$ cat src/rtl/hbus_rx_pkg.sv
// Shared types and helpers for the HyperBus receive word packer.
package hbus_rx_pkg;

    typedef logic [15:0] hbus_word_t;
    typedef logic [7:0]  hbus_byte_t;

    // Widest deserialiser factor supported; dq_par is widened to this before lane picking.
    localparam int HBUS_MAX_SAMPLES = 4;
    localparam int HBUS_DQ_MAX_W    = 8 * HBUS_MAX_SAMPLES;

    // Gathers the eight lane bits belonging to one sample slot into a byte.
    function automatic hbus_byte_t lane_byte(input logic [HBUS_DQ_MAX_W-1:0] dq,
                                             input int samples,
                                             input int s);
        hbus_byte_t b;
        b = '0;
        for (int l = 0; l < 8; l++) begin
            b[l] = dq[l * samples + s];
        end
        return b;
    endfunction

    // Only these deserialiser ratios are supported by the packing logic.
    function automatic bit samples_legal(input int samples);
        return (samples == 2) || (samples == 4);
    endfunction

endpackage

$ cat src/rtl/hbus_rx_fifo.sv
// Show-ahead synchronous FIFO: the head entry is always visible on rd_data.
// An extra pointer bit separates the full and empty cases.
module hbus_rx_fifo #(
    parameter int WIDTH = 16,
    parameter int DEPTH = 8
) (
    input  logic                     clk,
    input  logic                     RST,
    input  logic                     wr_en,
    input  logic [WIDTH-1:0]         wr_data,
    output logic                     full,
    input  logic                     rd_en,
    output logic [WIDTH-1:0]         rd_data,
    output logic                     empty,
    output logic [$clog2(DEPTH):0]   level
);

    localparam int AW = $clog2(DEPTH);

    if ((DEPTH < 2) || ((DEPTH & (DEPTH - 1)) != 0)) begin : gBadDepth
        $error("hbus_rx_fifo: DEPTH must be a power of two and at least 2");
    end

    logic [WIDTH-1:0] mem [DEPTH];
    logic [AW:0]      wrPtr_q;
    logic [AW:0]      rdPtr_q;
    logic             doRead;
    logic             doWrite;

    assign level   = wrPtr_q - rdPtr_q;
    assign empty   = (wrPtr_q == rdPtr_q);
    assign full    = (level == (AW + 1)'(DEPTH));
    assign doRead  = rd_en && !empty;
    assign doWrite = wr_en && (!full || doRead);
    assign rd_data = empty ? '0 : mem[rdPtr_q[AW-1:0]];

    // Pointer bookkeeping; a full FIFO still takes a write when the head leaves in the same cycle.
    always_ff @(posedge clk or posedge RST) begin
        if (RST) begin
            wrPtr_q <= '0;
            rdPtr_q <= '0;
        end else begin
            if (doWrite) wrPtr_q <= wrPtr_q + 1'b1;
            if (doRead)  rdPtr_q <= rdPtr_q + 1'b1;
        end
    end

    // Storage needs no reset: rd_data is masked while the FIFO is empty.
    always_ff @(posedge clk) begin
        if (doWrite) mem[wrPtr_q[AW-1:0]] <= wr_data;
    end

endmodule

$ cat src/rtl/hbus_rx_word_packer.sv
// Extracts DQ bytes at RWDS transitions from the deserialiser outputs,
// packs them big-endian into 16-bit words and queues them for the read path.
module hbus_rx_word_packer
    import hbus_rx_pkg::*;
#(
    parameter int SAMPLES    = 4,
    parameter int FIFO_DEPTH = 8
) (
    input  logic                          clk,
    input  logic                          RST,
    input  logic                          rx_en,
    input  logic                          clr_err,
    input  logic [8*SAMPLES-1:0]          dq_par,
    input  logic [SAMPLES-1:0]            rwds_par,
    output logic [15:0]                   rd_data,
    output logic                          rd_valid,
    input  logic                          rd_ready,
    output logic [$clog2(FIFO_DEPTH):0]   level,
    output logic                          overflow,
    output logic                          spacing_err
);

    if (!samples_legal(SAMPLES)) begin : gBadSamples
        $error("hbus_rx_word_packer: SAMPLES must be 2 or 4");
    end

    logic [HBUS_DQ_MAX_W-1:0] dqWide;
    logic       hist_q, hist_d;
    logic       lastTog_q, lastTog_d;
    logic       pend_q, pend_d;
    hbus_byte_t heldByte_q, heldByte_d;
    logic       overflow_q, spacingErr_q;

    logic       prevBit, prevTog, tog;
    hbus_byte_t curByte;
    logic       wordValid, extraWord, spacingSet;
    hbus_word_t wordData;

    logic       fifoFull, fifoEmpty, popEn, overflowSet;

    assign dqWide = HBUS_DQ_MAX_W'(dq_par);

    // Walk samples oldest to newest, flag RWDS edges and pair up the bytes found there.
    always_comb begin
        hist_d     = hist_q;
        lastTog_d  = lastTog_q;
        pend_d     = pend_q;
        heldByte_d = heldByte_q;
        wordValid  = 1'b0;
        wordData   = '0;
        extraWord  = 1'b0;
        spacingSet = 1'b0;
        prevBit    = hist_q;
        prevTog    = lastTog_q;
        tog        = 1'b0;
        curByte    = '0;
        if (rx_en) begin
            for (int s = SAMPLES - 1; s >= 0; s--) begin
                tog = rwds_par[s] ^ prevBit;
                if (tog && prevTog) spacingSet = 1'b1;
                if (tog) begin
                    curByte = lane_byte(dqWide, SAMPLES, s);
                    if (!pend_d) begin
                        heldByte_d = curByte;
                        pend_d     = 1'b1;
                    end else begin
                        pend_d = 1'b0;
                        if (!wordValid) begin
                            wordValid = 1'b1;
                            wordData  = {heldByte_d, curByte};
                        end else begin
                            extraWord = 1'b1;
                        end
                    end
                end
                prevBit = rwds_par[s];
                prevTog = tog;
            end
            hist_d    = rwds_par[0];
            lastTog_d = prevTog;
        end else begin
            pend_d    = 1'b0;
            hist_d    = 1'b0;
            lastTog_d = 1'b0;
        end
    end

    assign popEn       = rd_ready && !fifoEmpty;
    assign overflowSet = extraWord || (wordValid && fifoFull && !popEn);

    // Extraction state and sticky error flags; a set in the same cycle as a clear wins.
    always_ff @(posedge clk or posedge RST) begin
        if (RST) begin
            hist_q       <= 1'b0;
            lastTog_q    <= 1'b0;
            pend_q       <= 1'b0;
            heldByte_q   <= '0;
            overflow_q   <= 1'b0;
            spacingErr_q <= 1'b0;
        end else begin
            hist_q       <= hist_d;
            lastTog_q    <= lastTog_d;
            pend_q       <= pend_d;
            heldByte_q   <= heldByte_d;
            overflow_q   <= (overflow_q & ~clr_err) | overflowSet;
            spacingErr_q <= (spacingErr_q & ~clr_err) | spacingSet;
        end
    end

    hbus_rx_fifo #(
        .WIDTH (16),
        .DEPTH (FIFO_DEPTH)
    ) uFifo (
        .clk     (clk),
        .RST     (RST),
        .wr_en   (wordValid),
        .wr_data (wordData),
        .full    (fifoFull),
        .rd_en   (rd_ready),
        .rd_data (rd_data),
        .empty   (fifoEmpty),
        .level   (level)
    );

    assign rd_valid    = !fifoEmpty;
    assign overflow    = overflow_q;
    assign spacing_err = spacingErr_q;

endmodule

$ cat config.mk
export PLATFORM = ihp-sg13g2
export DESIGN_NAME = hbus_rx_word_packer
export DESIGN_NICKNAME = d
export VERILOG_FILES = /design/src/rtl/hbus_rx_pkg.sv /design/src/rtl/hbus_rx_fifo.sv /design/src/rtl/hbus_rx_word_packer.sv
export SDC_FILE = /design/constraint.sdc
export NUM_CORES = 1
export LEC_CHECK = 0
export BUFFER_PORTS_ARGS = -buffer_cell sg13g2_buf_2
export CORE_ASPECT_RATIO = 1.1
export CORE_MARGIN = 22
export CORE_UTILIZATION = 60
export CTS_CLUSTER_SIZE = 6
export DETAILED_ROUTE_END_ITERATION = 12
export HOLD_SLACK_MARGIN = 0.1
export PLACE_DENSITY = 0.79
export SYNTH_ARGS = -nofsm -noshare
export SYNTH_HDL_FRONTEND = slang
export SYNTH_SLANG_ARGS = --single-unit
$ cat constraint.sdc
create_clock -name clk -period 1.6 [get_ports clk]
set_input_delay 0.16 -clock clk [delete_from_list [all_inputs] [get_ports clk]]
set_output_delay 0.16 -clock clk [all_outputs]
set_load 0.01 [all_outputs]
Word level (Yosys, flattened, before mapping)
Memories as Yosys holds them, arrays and structs flattened. Cells that the tools add are included.

Bits in latches: 0. Word-level logic and storage cells: 100. Bits of input ports: 41. Memories: 1. Output and inout bits: 23. Register bits after elaboration: 21. Memory bits (writable): 128. Bits in read-only memories: 0.

Memory list: uFifo.mem (words 8, bits a word 16, read ports 1, clocked after Yosys merged registers in 0, wr ports 1, line hbus_rx_fifo.sv:24) `logic [WIDTH-1:0] mem [DEPTH];`.

Mux-type cells: 64. Add/sub/neg operators: 3. Div/mod/pow operators: 0. Shift operators: 0. Magnitude comparators: 0. $mul: 0. Equality and inequality tests: 2. Reduce and logical (&&, ||, !) cells: 13. Bitwise operators: 9.

Operator list (number): two-way mux 16 bit (13); two-way mux 8 bit (8); two-way mux 1 bit (43); adder 4 x 1 -> 4 bit, second input constant (2); logical AND 1 bit (8); equality test 4 bit (1); equality test 4 bit, second input constant (1); subtractor 4 bit (1); bitwise XOR 1 bit (4); logical NOT 1 bit (3); AND 1 bit (2); logical OR 1 bit (2); OR 1 bit (2); NOT 1 bit (1).

Depth between registers and ports, before layout
Gate-level depths: netlist of run 1.

Word-level depth: 16. Mapped depth: 11. Gate-level depth less buffers: 7.

Hierarchy
Synthesis of run 1 repeated with hierarchy kept, for this count alone.

Cells, all modules: 776. Area, all modules: 15695.9 um2.

By module, submodules not included: hbus_rx_fifo (instances 1, area each 11955.1 um2, cells an instance 451, sequential area each 6662.5 um2); hbus_rx_word_packer (instances 1, area each 3740.8 um2, cells an instance 325, sequential area each 636.9 um2).

Worst setup path after synthesis of run 1
OpenSTA, ideal clock, no wires.

Path type: input port to flip-flop. Start: in rwds_par[0]. End: mem uFifo.mem[2][0]. Slack: 0.118 ns. Data required time: 1.478 ns. Path buffers: 5. Stages on the path: 11. Library setup time: 0.122 ns. Arrival time: 1.360 ns. Path through: buf_8 nor2b_2 buf_8 nor4_2 nor4_2 buf_2 nand3_1 buf_4 nor2_2 buf_4 mux2_1.

Longest elaborated chain between the ends: 6. Elaborated cells between the ends (all ways): 8.

RTL lines: start, declared (line hbus_rx_word_packer.sv:14) `input logic [SAMPLES-1:0] rwds_par,`; bitwise XOR 1 bit (*) (line hbus_rx_word_packer.sv:59) `tog = rwds_par[s] ^ prevBit;`; two-way mux 1 bit (line hbus_rx_word_packer.sv:61) `if (tog) begin`; two-way mux 1 bit (line hbus_rx_word_packer.sv:57) `if (rx_en) begin`; logical AND 1 bit (line hbus_rx_fifo.sv:34) `assign doWrite = wr_en && (!full || doRead);`; two-way mux 1 bit (line hbus_rx_fifo.sv:50) `if (doWrite) mem[wrPtr_q[AW-1:0]] <= wr_data;`; two-way mux 1 bit (implied by the code) (line hbus_rx_fifo.sv:50); end, declared (line hbus_rx_fifo.sv:24).

Mark *: on every way between the ends. The rest lies on a longest branch, timed or not.

Worst setup path after layout of run 1
Start: reg uFifo.rdPtr_q[0]. End: mem uFifo.mem[7][10].

Longest elaborated chain between the ends: 7. Elaborated cells between the ends (all ways): 10.

RTL lines: start, declared (line hbus_rx_fifo.sv:26) `logic [AW:0] rdPtr_q;`; start signal, assigned (line hbus_rx_fifo.sv:44) `if (doRead) rdPtr_q <= rdPtr_q + 1'b1;`; subtractor 4 bit / equality test 4 bit (equally long branches) (line hbus_rx_fifo.sv:30, hbus_rx_fifo.sv:31); equality test 4 bit / logical NOT 1 bit (equally long branches) (line hbus_rx_fifo.sv:32, hbus_rx_fifo.sv:33); logical NOT 1 bit / logical AND 1 bit (equally long branches) (line hbus_rx_fifo.sv:34, hbus_rx_fifo.sv:33); logical OR 1 bit (*) (line hbus_rx_fifo.sv:34); logical AND 1 bit (*) (line hbus_rx_fifo.sv:34); two-way mux 1 bit (*) (line hbus_rx_fifo.sv:50); two-way mux 1 bit (implied by the code) (*) (line hbus_rx_fifo.sv:50).

Marked as above.

==> results of run 1 <==
-- power groups by stage --
stage	registers [uW]	clock network, uW	logic, uW
2_1_floorplan	7670	0	4210
3_3_place_gp	7880	0	5670
3_5_place_dp	7950	0	5780
4_1_cts	7950	4330	6040
5_1_grt	8110	4520	7120
6_report	8000	4340	6650
-- layer usage --
layer | up-vias | share of wire, % | GRT usage [%] | routed length (um)
Metal1 | 3785 | - | - | -
Metal2 | 3750 | 51 | 30.4 | 19600
Metal3 | 522 | 40 | 17.0 | 15300
Metal4 | 29 | 8.7 | 0.779 | 3350
Metal5 | - | 0.62 | 0 | 240
-- registers in the layout, indices dropped and copies added, names as in the netlist --
name / cells
heldByte_q: 8
lastTog_q: 1
pend_q: 1
overflow: 1
uFifo.rdPtr_q: 4
spacing_err: 1
uFifo.mem: 128
hist_q: 1
uFifo.wrPtr_q: 4
-- cells in the mapped netlist --
master | count | share of area (%)
sg13g2_tiehi | 1 | 0.046
sg13g2_nor4_2 | 2 | 0.27
sg13g2_and3_1 | 12 | 0.96
sg13g2_xnor2_1 | 14 | 1.3
sg13g2_xor2_1 | 3 | 0.27
sg13g2_nor2_2 | 2 | 0.14
sg13g2_nand4_1 | 7 | 0.48
sg13g2_a21oi_2 | 2 | 0.18
sg13g2_nand2b_1 | 11 | 0.63
sg13g2_nor2b_1 | 27 | 1.5
sg13g2_a22oi_1 | 59 | 4.0
sg13g2_a21oi_1 | 106 | 6.1
sg13g2_nor4_1 | 64 | 4.4
sg13g2_a221oi_1 | 9 | 0.82
sg13g2_inv_2 | 1 | 0.046
sg13g2_or3_1 | 2 | 0.16
sg13g2_nor2_1 | 32 | 1.5
sg13g2_nand2_1 | 14 | 0.64
sg13g2_mux4_1 | 33 | 7.9
sg13g2_a21o_1 | 3 | 0.24
sg13g2_and4_1 | 2 | 0.18
sg13g2_nand3_1 | 31 | 1.8
sg13g2_buf_2 | 47 | 2.7
sg13g2_o21ai_1 | 26 | 1.5
sg13g2_nor2b_2 | 2 | 0.16
sg13g2_and2_1 | 14 | 0.80
sg13g2_buf_1 | 39 | 1.8
sg13g2_buf_8 | 8 | 1.2
sg13g2_buf_4 | 14 | 1.3
sg13g2_mux2_1 | 83 | 9.5
sg13g2_inv_1 | 42 | 1.4
sg13g2_dfrbpq_1 | 149 | 46
sg13g2_or2_1 | 3 | 0.17
-- worst max-delay path, stage by stage (launching register included) --
cell and delay (ps):
sg13g2_dfrbpq_2 220, sg13g2_nor2b_2 160, sg13g2_nand3_1 140, sg13g2_a21o_1 160, sg13g2_and4_2 170, sg13g2_buf_4 130, sg13g2_buf_2 140, sg13g2_nor4_1 220
sg13g2_a22oi_1 100
-- worst min path at each step --
stage                                   to  slack, ps  depth (start not counted)              from
final                        heldByte_q[0]        120                          2               RST
after global routing         heldByte_q[0]        110                          2               RST
after CTS                    heldByte_q[0]        110                          2               RST
after detailed placement  uFifo.mem[2][13]        280                          2  uFifo.mem[2][13]
after global placement    uFifo.mem[6][10]        270                          2  uFifo.mem[6][10]
after floorplan                spacing_err        240                          1           clr_err
-- kinds of logic after synthesis --
| group | count (synthesis) | synth area share, % |
|---|---|---|
| compound gates | 205 | 12.8 |
| xor+xnor | 17 | 1.55 |
| buf+inv | 151 | 8.42 |
| flops | 149 | 46.0 |
| mux | 116 | 17.4 |
| other cells | 1 | 0.0457 |
| simple gates | 225 | 13.8 |
-- cell usage in the layout (no fill, tap or decap), types with 4 or more instances in the layout --
cell | netlist | routed
sg13g2_nor4_2 | 2 | 16
sg13g2_and3_2 | 0 | 4
sg13g2_nor2_1 | 32 | 28
sg13g2_a21oi_1 | 106 | 100
sg13g2_and2_1 | 14 | 14
sg13g2_mux4_1 | 33 | 33
sg13g2_tiehi | 1 | 128
sg13g2_nand2_1 | 14 | 13
sg13g2_and3_1 | 12 | 8
sg13g2_dfrbpq_2 | 0 | 6
sg13g2_nor2b_2 | 2 | 6
sg13g2_o21ai_1 | 26 | 26
sg13g2_buf_4 | 14 | 22
sg13g2_nor4_1 | 64 | 50
sg13g2_xnor2_1 | 14 | 14
sg13g2_a22oi_1 | 59 | 59
sg13g2_buf_8 | 8 | 58
sg13g2_nor2_2 | 2 | 6
sg13g2_dlygate4sd3_1 | 0 | 22
sg13g2_buf_2 | 47 | 104
sg13g2_buf_1 | 39 | 52
sg13g2_buf_16 | 0 | 20
sg13g2_dfrbpq_1 | 149 | 143
sg13g2_nand3_1 | 31 | 31
sg13g2_nand4_1 | 7 | 7
sg13g2_a21oi_2 | 2 | 8
sg13g2_nand2b_1 | 11 | 10
sg13g2_a221oi_1 | 9 | 9
sg13g2_mux2_1 | 83 | 83
sg13g2_nor2b_1 | 27 | 23
sg13g2_inv_1 | 42 | 53
-- layout make-up --
cell class,instances,area [um^2]
multi-input combinational,563,7460
tie,128,929
fill,944,5440
inverter,43,236
sequential,149,7310
clock buffer,49,1500
timing repair buffer,229,2770
clock inverter,11,59.9
-- metrics by stage --
stage | power, uW | cell area (um^2) | hold slack, ps
2_1_floorplan | 11900 | 16800 | 241
3_3_place_gp | 13600 | 17600 | 270
3_5_place_dp | 13700 | 17600 | 277
4_1_cts | 18300 | 19700 | 112
5_1_grt | 19800 | 20300 | 114
6_report | 19000 | 20300 | 123
-- what timing repair did --
item,4_1_cts,5_1_grt
hold buffers,22,0
resized for setup,31,78
hold endpoints to repair,14,0
setup buffers,1,8
endpoints found under the setup margin,30,144
pin swaps,1,12
==> flow_metrics.env, run 1 <==
export IMPL_fmax_achieved_ghz=0.625
export IMPL_num_tap_cells=0
export IMPL_synth_warning_count=1
export IMPL_yosys_register_bits=149
export IMPL_clockRootBuffer="sg13g2_buf_8"
export IMPL_status="complete, but fails checks"
export IMPL_detail_route_vias_per_cell=6.90
export IMPL_worst_slew_pin_transition_ps=372
export IMPL_io_buffer_count=63
export IMPL_die_h_um=215
export IMPL_power_frac_seq_pct=42.1
export IMPL_finalHoldViolCount=0
export IMPL_grt_ovfl_total=0
export IMPL_violations="fanout limit"
export IMPL_fanout_violations=1
export IMPL_sw_frac_of_total_pct=27.4
export IMPL_wl_um=38500
export IMPL_worst_ir_drop_vdd_uv=18300
export IMPL_fp_coreArea_um2=25700
export IMPL_worst_endpoint_arrival_ps=1830
export IMPL_layout_min_cycle_time_ps=1600
export IMPL_tritoncts="built"
export IMPL_number_of_antenna_violations_at_the_first_check_in_global_routing=0
export IMPL_timing_rr_start="uFifo.rdPtr_q[0]"
export IMPL_cellLeakagePower_uw=0.527
export IMPL_final_antenna_net_count=0
export IMPL_setup_violations_final=0
export IMPL_slew_limit_headroom_pct=85.2
export IMPL_cts_sinks=149
export IMPL_power_per_cell_area_nw_per_um2=937
export IMPL_number_of_vias_in_the_routed_layout=8086
export IMPL_drv_max_cap_violation_count=0
export IMPL_nets=1204
export IMPL_timing_final_ws_setup_ps=0.531
export IMPL_skew_ps=10.7
export IMPL_layout_cells_non_filler=1172
export IMPL_start_util_pct=61.8
export IMPL_critical_path_startpoint="uFifo.rdPtr_q[0]"
export IMPL_fp_dieArea_um2=42700
export IMPL_antennaDiodeCount=0
export IMPL_area_growth_pct=27.7
export IMPL_worstSetupEndpointType="flop"
export IMPL_grt_pass1_vias=7773
export IMPL_crit_path_start_kind="flop"
export IMPL_total_switching_power_uw=5200
export IMPL_numCtsBuffers=49
export IMPL_number_of_core_rows=44
export IMPL_drt_pass1_iterations=5
export IMPL_worst_hold_class="primary input to async pin"
export IMPL_fin_setup_tns_ps=0
export IMPL_yosysSeqAreaShare_pct=46.0
export IMPL_place_inst=1081
export IMPL_top_level_ports=64
export IMPL_setup_worst_path_end="uFifo.mem[7][10]"
export IMPL_maxSlewViolCount=0
export IMPL_internal_power_uw=13800
export IMPL_place_gp_congestion=0.510
export IMPL_cell_area_synth_um2=15900
export IMPL_critical_path_peak_fanout=8
export IMPL_cts_max_level=5
export IMPL_share_comb_of_total_power_pct=35.0
export IMPL_die_x_um=199
export IMPL_grt_usage_pct=11.6
export IMPL_reg_to_reg_end="uFifo.mem[7][10]"
export IMPL_cts_buffer_depth=3
export IMPL_avgRoutedWirePerCell_um=32.9
export IMPL_grt_first_pass_wirelength_um=56200
export IMPL_postLayoutCoreUtil_pct=78.8
export IMPL_final_period_utilization_pct=100
export IMPL_worst_ep_required_time_ps=1830
export IMPL_grt_start_max_net_pins=17
export IMPL_rrSetupSlack_ps=0.5
export IMPL_synth_lib_cells_used_distinct=33
export IMPL_syn_inst=864
export IMPL_worst_setup_timing_slack_at_the_placement_stage_ps=-26.6
export IMPL_unrepaired_setup_endpoints_after_global_routing="yes"
export IMPL_post_dp_hpwl_um=25500
export IMPL_clockPowerShare_pct=22.9
export IMPL_path_clk_slew_ps=30
export IMPL_drt_initial_drc_count=672
export IMPL_worst_skew_pair_late_latency_ps=380
export IMPL_synthesis_area_per_instance_um2=18.4
export IMPL_drc=0
export IMPL_layout_drive_gt1_share_pct=21.8
export IMPL_crit_type="flop to flop"
export IMPL_worst_r2r_cell_count=8
No activity file was read; power rests on OpenSTA's default activity.
==> run 2, diff against run 1 <==
- PLACE_DENSITY: 0.79 -> 0.8
- SYNTH_HIERARCHICAL: default -> 1
==> flow_metrics.env, run 2 <==
export IMPL_status="complete, but fails checks"
export IMPL_violations="fanout limit"
export IMPL_maxSlewViolCount=0
export IMPL_grt_usage_pct=10.1
export IMPL_fp_dieArea_um2=42300
export IMPL_die_h_um=214
export IMPL_worst_ir_drop_vdd_uv=12300
export IMPL_finalHoldViolCount=0
export IMPL_top_level_ports=64
export IMPL_cellLeakagePower_uw=0.546
export IMPL_synth_warning_count=4
export IMPL_unrepaired_setup_endpoints_after_global_routing="yes"
export IMPL_worst_ep_required_time_ps=1850
export IMPL_fmax_achieved_ghz=0.627
export IMPL_critical_path_peak_fanout=6
export IMPL_layout_cells_non_filler=1092
export IMPL_drt_initial_drc_count=438
export IMPL_cts_max_level=5
export IMPL_layout_common_cells="147 x sg13g2_dfrbpq_1, 131 x sg13g2_mux2_1, 128 x sg13g2_tiehi"
export IMPL_final_antenna_net_count=0
export IMPL_crit_path_start_kind="flop"
export IMPL_cts_sinks=149
export IMPL_antennaDiodeCount=0
export IMPL_number_of_vias_in_the_routed_layout=7012
export IMPL_fp_coreArea_um2=25600
export IMPL_start_util_pct=61.3
export IMPL_power_per_cell_area_nw_per_um2=888
export IMPL_worstSetupEndpointType="flop"
export IMPL_slew_limit_headroom_pct=85.2
export IMPL_top_cell_types_by_occurrence_after_synthesis="149 x sg13g2_dfrbpq_1, 131 x sg13g2_mux2_1, 46 x sg13g2_buf_1"
export IMPL_skew_ps=6.70
export IMPL_clockRootBuffer="sg13g2_buf_8"
export IMPL_final_period_utilization_pct=99.8
export IMPL_place_inst=999
export IMPL_synth_lib_cells_used_distinct=39
export IMPL_yosys_register_bits=149
export IMPL_cts_buffer_depth=3
export IMPL_metal3_wirelength_um=14100
export IMPL_metal4WireLength_um=1860
export IMPL_area_growth_pct=25.1
export IMPL_synthesis_area_per_instance_um2=20.2
export IMPL_io_buffer_count=63
export IMPL_syn_inst=776
export IMPL_layout_drive_gt1_share_pct=20.4
export IMPL_synth_mux_area_share_pct=23.2
export IMPL_detail_route_vias_per_cell=6.42
export IMPL_rrSetupSlack_ps=4
export IMPL_design_power_total_uw=17400
export IMPL_avgRoutedWirePerCell_um=31.2
export IMPL_synth_largest_area_cell="sg13g2_dfrbpq_1"
export IMPL_num_tap_cells=0
export IMPL_highest_layer="Metal4"
export IMPL_synth_compound_area_share_pct=11.4
export IMPL_worst_endpoint_arrival_ps=1850
export IMPL_route_layer_metal2_wl_um=18100
export IMPL_fin_setup_tns_ps=0
export IMPL_fanout_violations=1
export IMPL_place_gp_congestion=0.542
export IMPL_synth_xor_area_share_pct=1.66
export IMPL_synth_top_area_share_pct=46.5
export IMPL_grt_first_pass_wirelength_um=48800
export IMPL_crit_type="flop to flop"
export IMPL_drv_max_cap_violation_count=0
export IMPL_synth_flop_cell="sg13g2_dfrbpq_1"
export IMPL_number_of_core_rows=44
export IMPL_drt_pass1_iterations=5
export IMPL_drc=0
export IMPL_worst_skew_pair_late_latency_ps=370
export IMPL_grt_pass1_vias=7027
export IMPL_synth_most_common_cell="sg13g2_dfrbpq_1"
export IMPL_yosysSeqAreaShare_pct=46.5
export IMPL_post_dp_hpwl_um=22800
export IMPL_dominant_combinational_cell_family_by_area_after_synthesis="multiplexers"
export IMPL_postLayoutCoreUtil_pct=76.6
export IMPL_worst_hold_class="primary input to flop"
export IMPL_synth_simple_gate_area_share_pct=9.91
export IMPL_number_of_antenna_violations_at_the_first_check_in_global_routing=0
export IMPL_grt_start_max_net_pins=17
export IMPL_cell_area_synth_um2=15700
export IMPL_die_x_um=198
export IMPL_grt_ovfl_total=0
export IMPL_synth_area_leaders="sg13g2_dfrbpq_1 47%, sg13g2_mux2_1 15%, sg13g2_mux4_1 8.0%"
export IMPL_path_clk_slew_ps=30
export IMPL_mostFrequentLayoutCell="sg13g2_dfrbpq_1"
export IMPL_wl_um=34100
export IMPL_setup_violations_final=0
export IMPL_tritoncts="built"
export IMPL_layout_min_cycle_time_ps=1600
export IMPL_largest_reg_flops=128
export IMPL_nets=1124
export IMPL_worst_slew_pin_transition_ps=372
export IMPL_numCtsBuffers=49
[run 2: area by class of cell]
cell class / instances / area [um^2]
Clock buffer: 49 / 1500
Clock inverter: 11 / 59.9
Fill cell: 974 / 5990
Inverter: 37 / 203
Multi-Input combinational cell: 509 / 7280
Sequential cell: 149 / 7300
Tie cell: 128 / 929
Timing Repair Buffer: 209 / 2360
[run 2: final timing paths]
check,to,from,cells after the start
max,uFifo/mem[5][2],hist_q,9
min,heldByte_q[1],dq_par[5],4
min reg2reg,uFifo/rdPtr_q[3],uFifo/rdPtr_q[3],1
max reg2reg,uFifo/mem[5][2],hist_q,9
min in group asynchronous,hist_q,RST,2
max in group asynchronous,heldByte_q[3],RST,3
[run 2: kinds of logic after synthesis]
logic type	Yosys count
simple gates	168
mux	164
compound gates	159
flops	149
buf+inv	117
xor+xnor	18
other cells	1
[run 2: through the flow]
step           hold slack [ps]  setup WS [ps]  instance area (um^2)
6_report                   129           4.00                 19600
5_1_grt                    120          -50.6                 19600
4_1_cts                    104          -9.39                 19300
3_5_place_dp               281          -52.2                 17500
3_3_place_gp               278          -32.6                 17500
2_1_floorplan              241           9.31                 16600
[run 2: layer usage]
metal   up-vias  GRT usage (%)
Metal1     3430              -
Metal2     3304           26.4
Metal3      278           15.1
Metal4        0          0.138
Metal5        -              0
[run 2: worst max-delay path, stage by stage, from the launching register on]
cell	delay [ps]
sg13g2_dfrbpq_2	210
sg13g2_and2_1	100
sg13g2_nor2b_1	80
sg13g2_a221oi_1	180
sg13g2_and2_2	180
sg13g2_nand2_2	110
sg13g2_buf_1	110
sg13g2_nor3_2	120
sg13g2_buf_2	180
sg13g2_mux2_1	190
[run 2: what timing repair did]
action | CTS | global route
pin swaps | 5 | 13
endpoints found under the hold margin | 6 | 0
setup buffers | 9 | 19
resized for setup | 34 | 38
endpoints found under the setup margin | 92 | 145
hold buffers | 5 | 0
[run 2: report_power, final]
part / internal, uW / switching, uW
Combinational: 3080 / 2240
Sequential: 7120 / 636
Clock: 2980 / 1370
==> run 3, diff against run 2 <==
- RECOVER_POWER: default -> 25
- clock period: 1.6 -> 2 ns (I/O delays scaled with it)
==> flow_metrics.env, run 3 (synthesized netlist as in run 2, its figures left out) <==
export IMPL_nets=1065
export IMPL_number_of_vias_in_the_routed_layout=6535
export IMPL_antennaDiodeCount=0
export IMPL_number_of_core_rows=44
export IMPL_fp_dieArea_um2=42300
export IMPL_drv_max_cap_violation_count=0
export IMPL_place_gp_congestion=0.543
export IMPL_layout_drive_gt1_share_pct=13.6
export IMPL_timing_hold_ws_ps=158
export IMPL_num_tap_cells=0
export IMPL_start_util_pct=61.3
export IMPL_cellLeakagePower_uw=0.590
export IMPL_worst_endpoint_arrival_ps=1680
export IMPL_final_period_utilization_pct=94.2
export IMPL_worstSetupEndpointType="output pin"
export IMPL_grt_start_max_net_pins=17
export IMPL_worst_ir_drop_vdd_uv=10600
export IMPL_avgRoutedWirePerCell_um=29.4
export IMPL_cts_max_level=5
export IMPL_top_level_ports=64
export IMPL_critical_path_startpoint="uFifo/rdPtr_q[0]"
export IMPL_fp_coreArea_um2=25600
export IMPL_drt_pass1_iterations=4
export IMPL_drt_initial_drc_count=455
export IMPL_metal3_wirelength_um=13200
export IMPL_worst_ep_required_time_ps=1800
export IMPL_setup_violations_final=0
export IMPL_layout_common_cells="149 x sg13g2_dfrbpq_1, 131 x sg13g2_mux2_1, 128 x sg13g2_tiehi"
export IMPL_worst_slew_pin_transition_ps=431
export IMPL_violations="fanout limit"
export IMPL_area_growth_pct=17.9
export IMPL_fin_setup_tns_ps=0
export IMPL_metal4WireLength_um=983
export IMPL_final_antenna_net_count=0
export IMPL_worst_skew_pair_late_latency_ps=370
export IMPL_mostFrequentLayoutCell="sg13g2_dfrbpq_1"
export IMPL_drc=0
export IMPL_min_to="heldByte_q[1]"
export IMPL_crit_path_start_kind="flop"
export IMPL_grt_first_pass_wirelength_um=47000
export IMPL_cts_buffer_depth=3
export IMPL_skew_ps=7.33
export IMPL_tritoncts="built"
export IMPL_share_comb_of_total_power_pct=27.8
export IMPL_internal_power_uw=10200
export IMPL_die_x_um=198
export IMPL_cts_sinks=149
export IMPL_layout_min_cycle_time_ps=1880
export IMPL_largest_reg_flops=128
export IMPL_unrepaired_setup_endpoints_after_global_routing="no"
export IMPL_status="complete, but fails checks"
export IMPL_route_layer_metal2_wl_um=16200
export IMPL_post_dp_hpwl_um=22000
export IMPL_sw_frac_of_total_pct=23.6
export IMPL_clockRootBuffer="sg13g2_buf_8"
export IMPL_worst_r2r_cell_count=8
export IMPL_finalHoldViolCount=0
export IMPL_reg_to_reg_end="uFifo/mem[1][15]"
export IMPL_power_frac_seq_pct=46.4
export IMPL_maxSlewViolCount=0
export IMPL_path_clk_slew_ps=30
export IMPL_clockPowerShare_pct=25.7
export IMPL_power_per_cell_area_nw_per_um2=719
export IMPL_critical_path_peak_fanout=8
export IMPL_io_buffer_count=63
export IMPL_number_of_antenna_violations_at_the_first_check_in_global_routing=0
export IMPL_worst_hold_class="primary input to flop"
export IMPL_worstHoldPathCells=4
export IMPL_fmax_achieved_ghz=0.531
export IMPL_detail_route_vias_per_cell=6.33
export IMPL_die_h_um=214
export IMPL_fanout_violations=1
export IMPL_grt_pass1_vias=6765
export IMPL_timing_rr_start="hist_q"
export IMPL_postLayoutCoreUtil_pct=72.2
export IMPL_grt_ovfl_total=0
export IMPL_worstHoldStart="dq_par[6]"
export IMPL_grt_usage_pct=9.73
export IMPL_slew_limit_headroom_pct=82.8
export IMPL_total_switching_power_uw=3140
export IMPL_crit_type="flop to output pin"
export IMPL_num_fill_cells=1035
export IMPL_wl_um=30400
export IMPL_numCtsBuffers=49
export IMPL_timing_final_ws_setup_ps=115
export IMPL_rrSetupSlack_ps=170
export IMPL_worst_setup_timing_slack_at_the_placement_stage_ps=150
-- run 3: cell count changes in the layout (fill, tap and decap cells not counted), moves of 5 or more --
| cell | change |
|---|---|
| sg13g2_a21o_1 | +10 |
| sg13g2_buf_1 | +5 |
| sg13g2_buf_4 | -10 |
| sg13g2_buf_8 | -31 |
| sg13g2_a21o_2 | -10 |
| sg13g2_buf_2 | -21 |
-- run 3: power by group through the flow --
stage,clock network (uW),logic [uW],registers [uW]
2_1_floorplan,0,2950,5970
3_3_place_gp,0,3600,6160
3_5_place_dp,0,3650,6200
4_1_cts,3450,3720,6180
5_1_grt,3600,3990,6270
6_report,3430,3700,6180
-- run 3: stage by stage --
step / power, uW / instance area (um^2) / instances
6_report: 13300 / 18500 / 1033
4_1_cts: 13300 / 18500 / 1030
2_1_floorplan: 8930 / 16600 / 903
5_1_grt: 13900 / 18500 / 1033
3_5_place_dp: 9840 / 16800 / 966
3_3_place_gp: 9760 / 16800 / 966
-- run 3: per-layer routing --
layer | track usage [%] | part of all wire, % | vias up
Metal5 | 0 | 0 | -
Metal4 | 0.169 | 3.2 | 0
Metal3 | 14.9 | 44 | 192
Metal2 | 25.1 | 53 | 3033
Metal1 | - | - | 3310
-- run 3: what timing repair did --
| action | 4_1_cts | 5_1_grt |
|---|---|---|
| gates cloned | 0 | 0 |
| hold buffers | 4 | 0 |
| hold endpoints to repair | 6 | 0 |
| endpoints found under the setup margin | 7 | 11 |
| pin swaps | 0 | 2 |
| resized for setup | 5 | 3 |
| setup buffers | 0 | 3 |
-- run 3: worst max-delay path, cell delays in order (launching register included) --
cell and delay (ps):
sg13g2_dfrbpq_1 250, sg13g2_buf_2 240, sg13g2_buf_2 280, sg13g2_mux4_1 300, sg13g2_nand2b_1 60, sg13g2_a21oi_1 80, sg13g2_buf_2 100
-- run 3: worst max-delay path by stage --
stage                             endpoint  slack [ps]  cells after the start
after global routing      uFifo/mem[5][13]           2                      8
after detailed placement   uFifo/mem[6][0]         150                      9
after global placement    uFifo/mem[5][13]         150                     10
after floorplan           uFifo/mem[1][10]         370                     10
after CTS                      rd_data[13]          30                      8
final                           rd_data[7]         120                      6
-- run 3: cell type report --
cell class | instances | area, um^2 | area share (%)
flip-flops and latches | 149 | 7300 | 39.5
clock buffers | 49 | 1500 | 8.13
clock inverters | 11 | 59.9 | 0.324
multi-input cells | 509 | 7240 | 39.1
tie cells | 128 | 929 | 5.02
repair buffers | 150 | 1270 | 6.86
inverters | 37 | 203 | 1.10
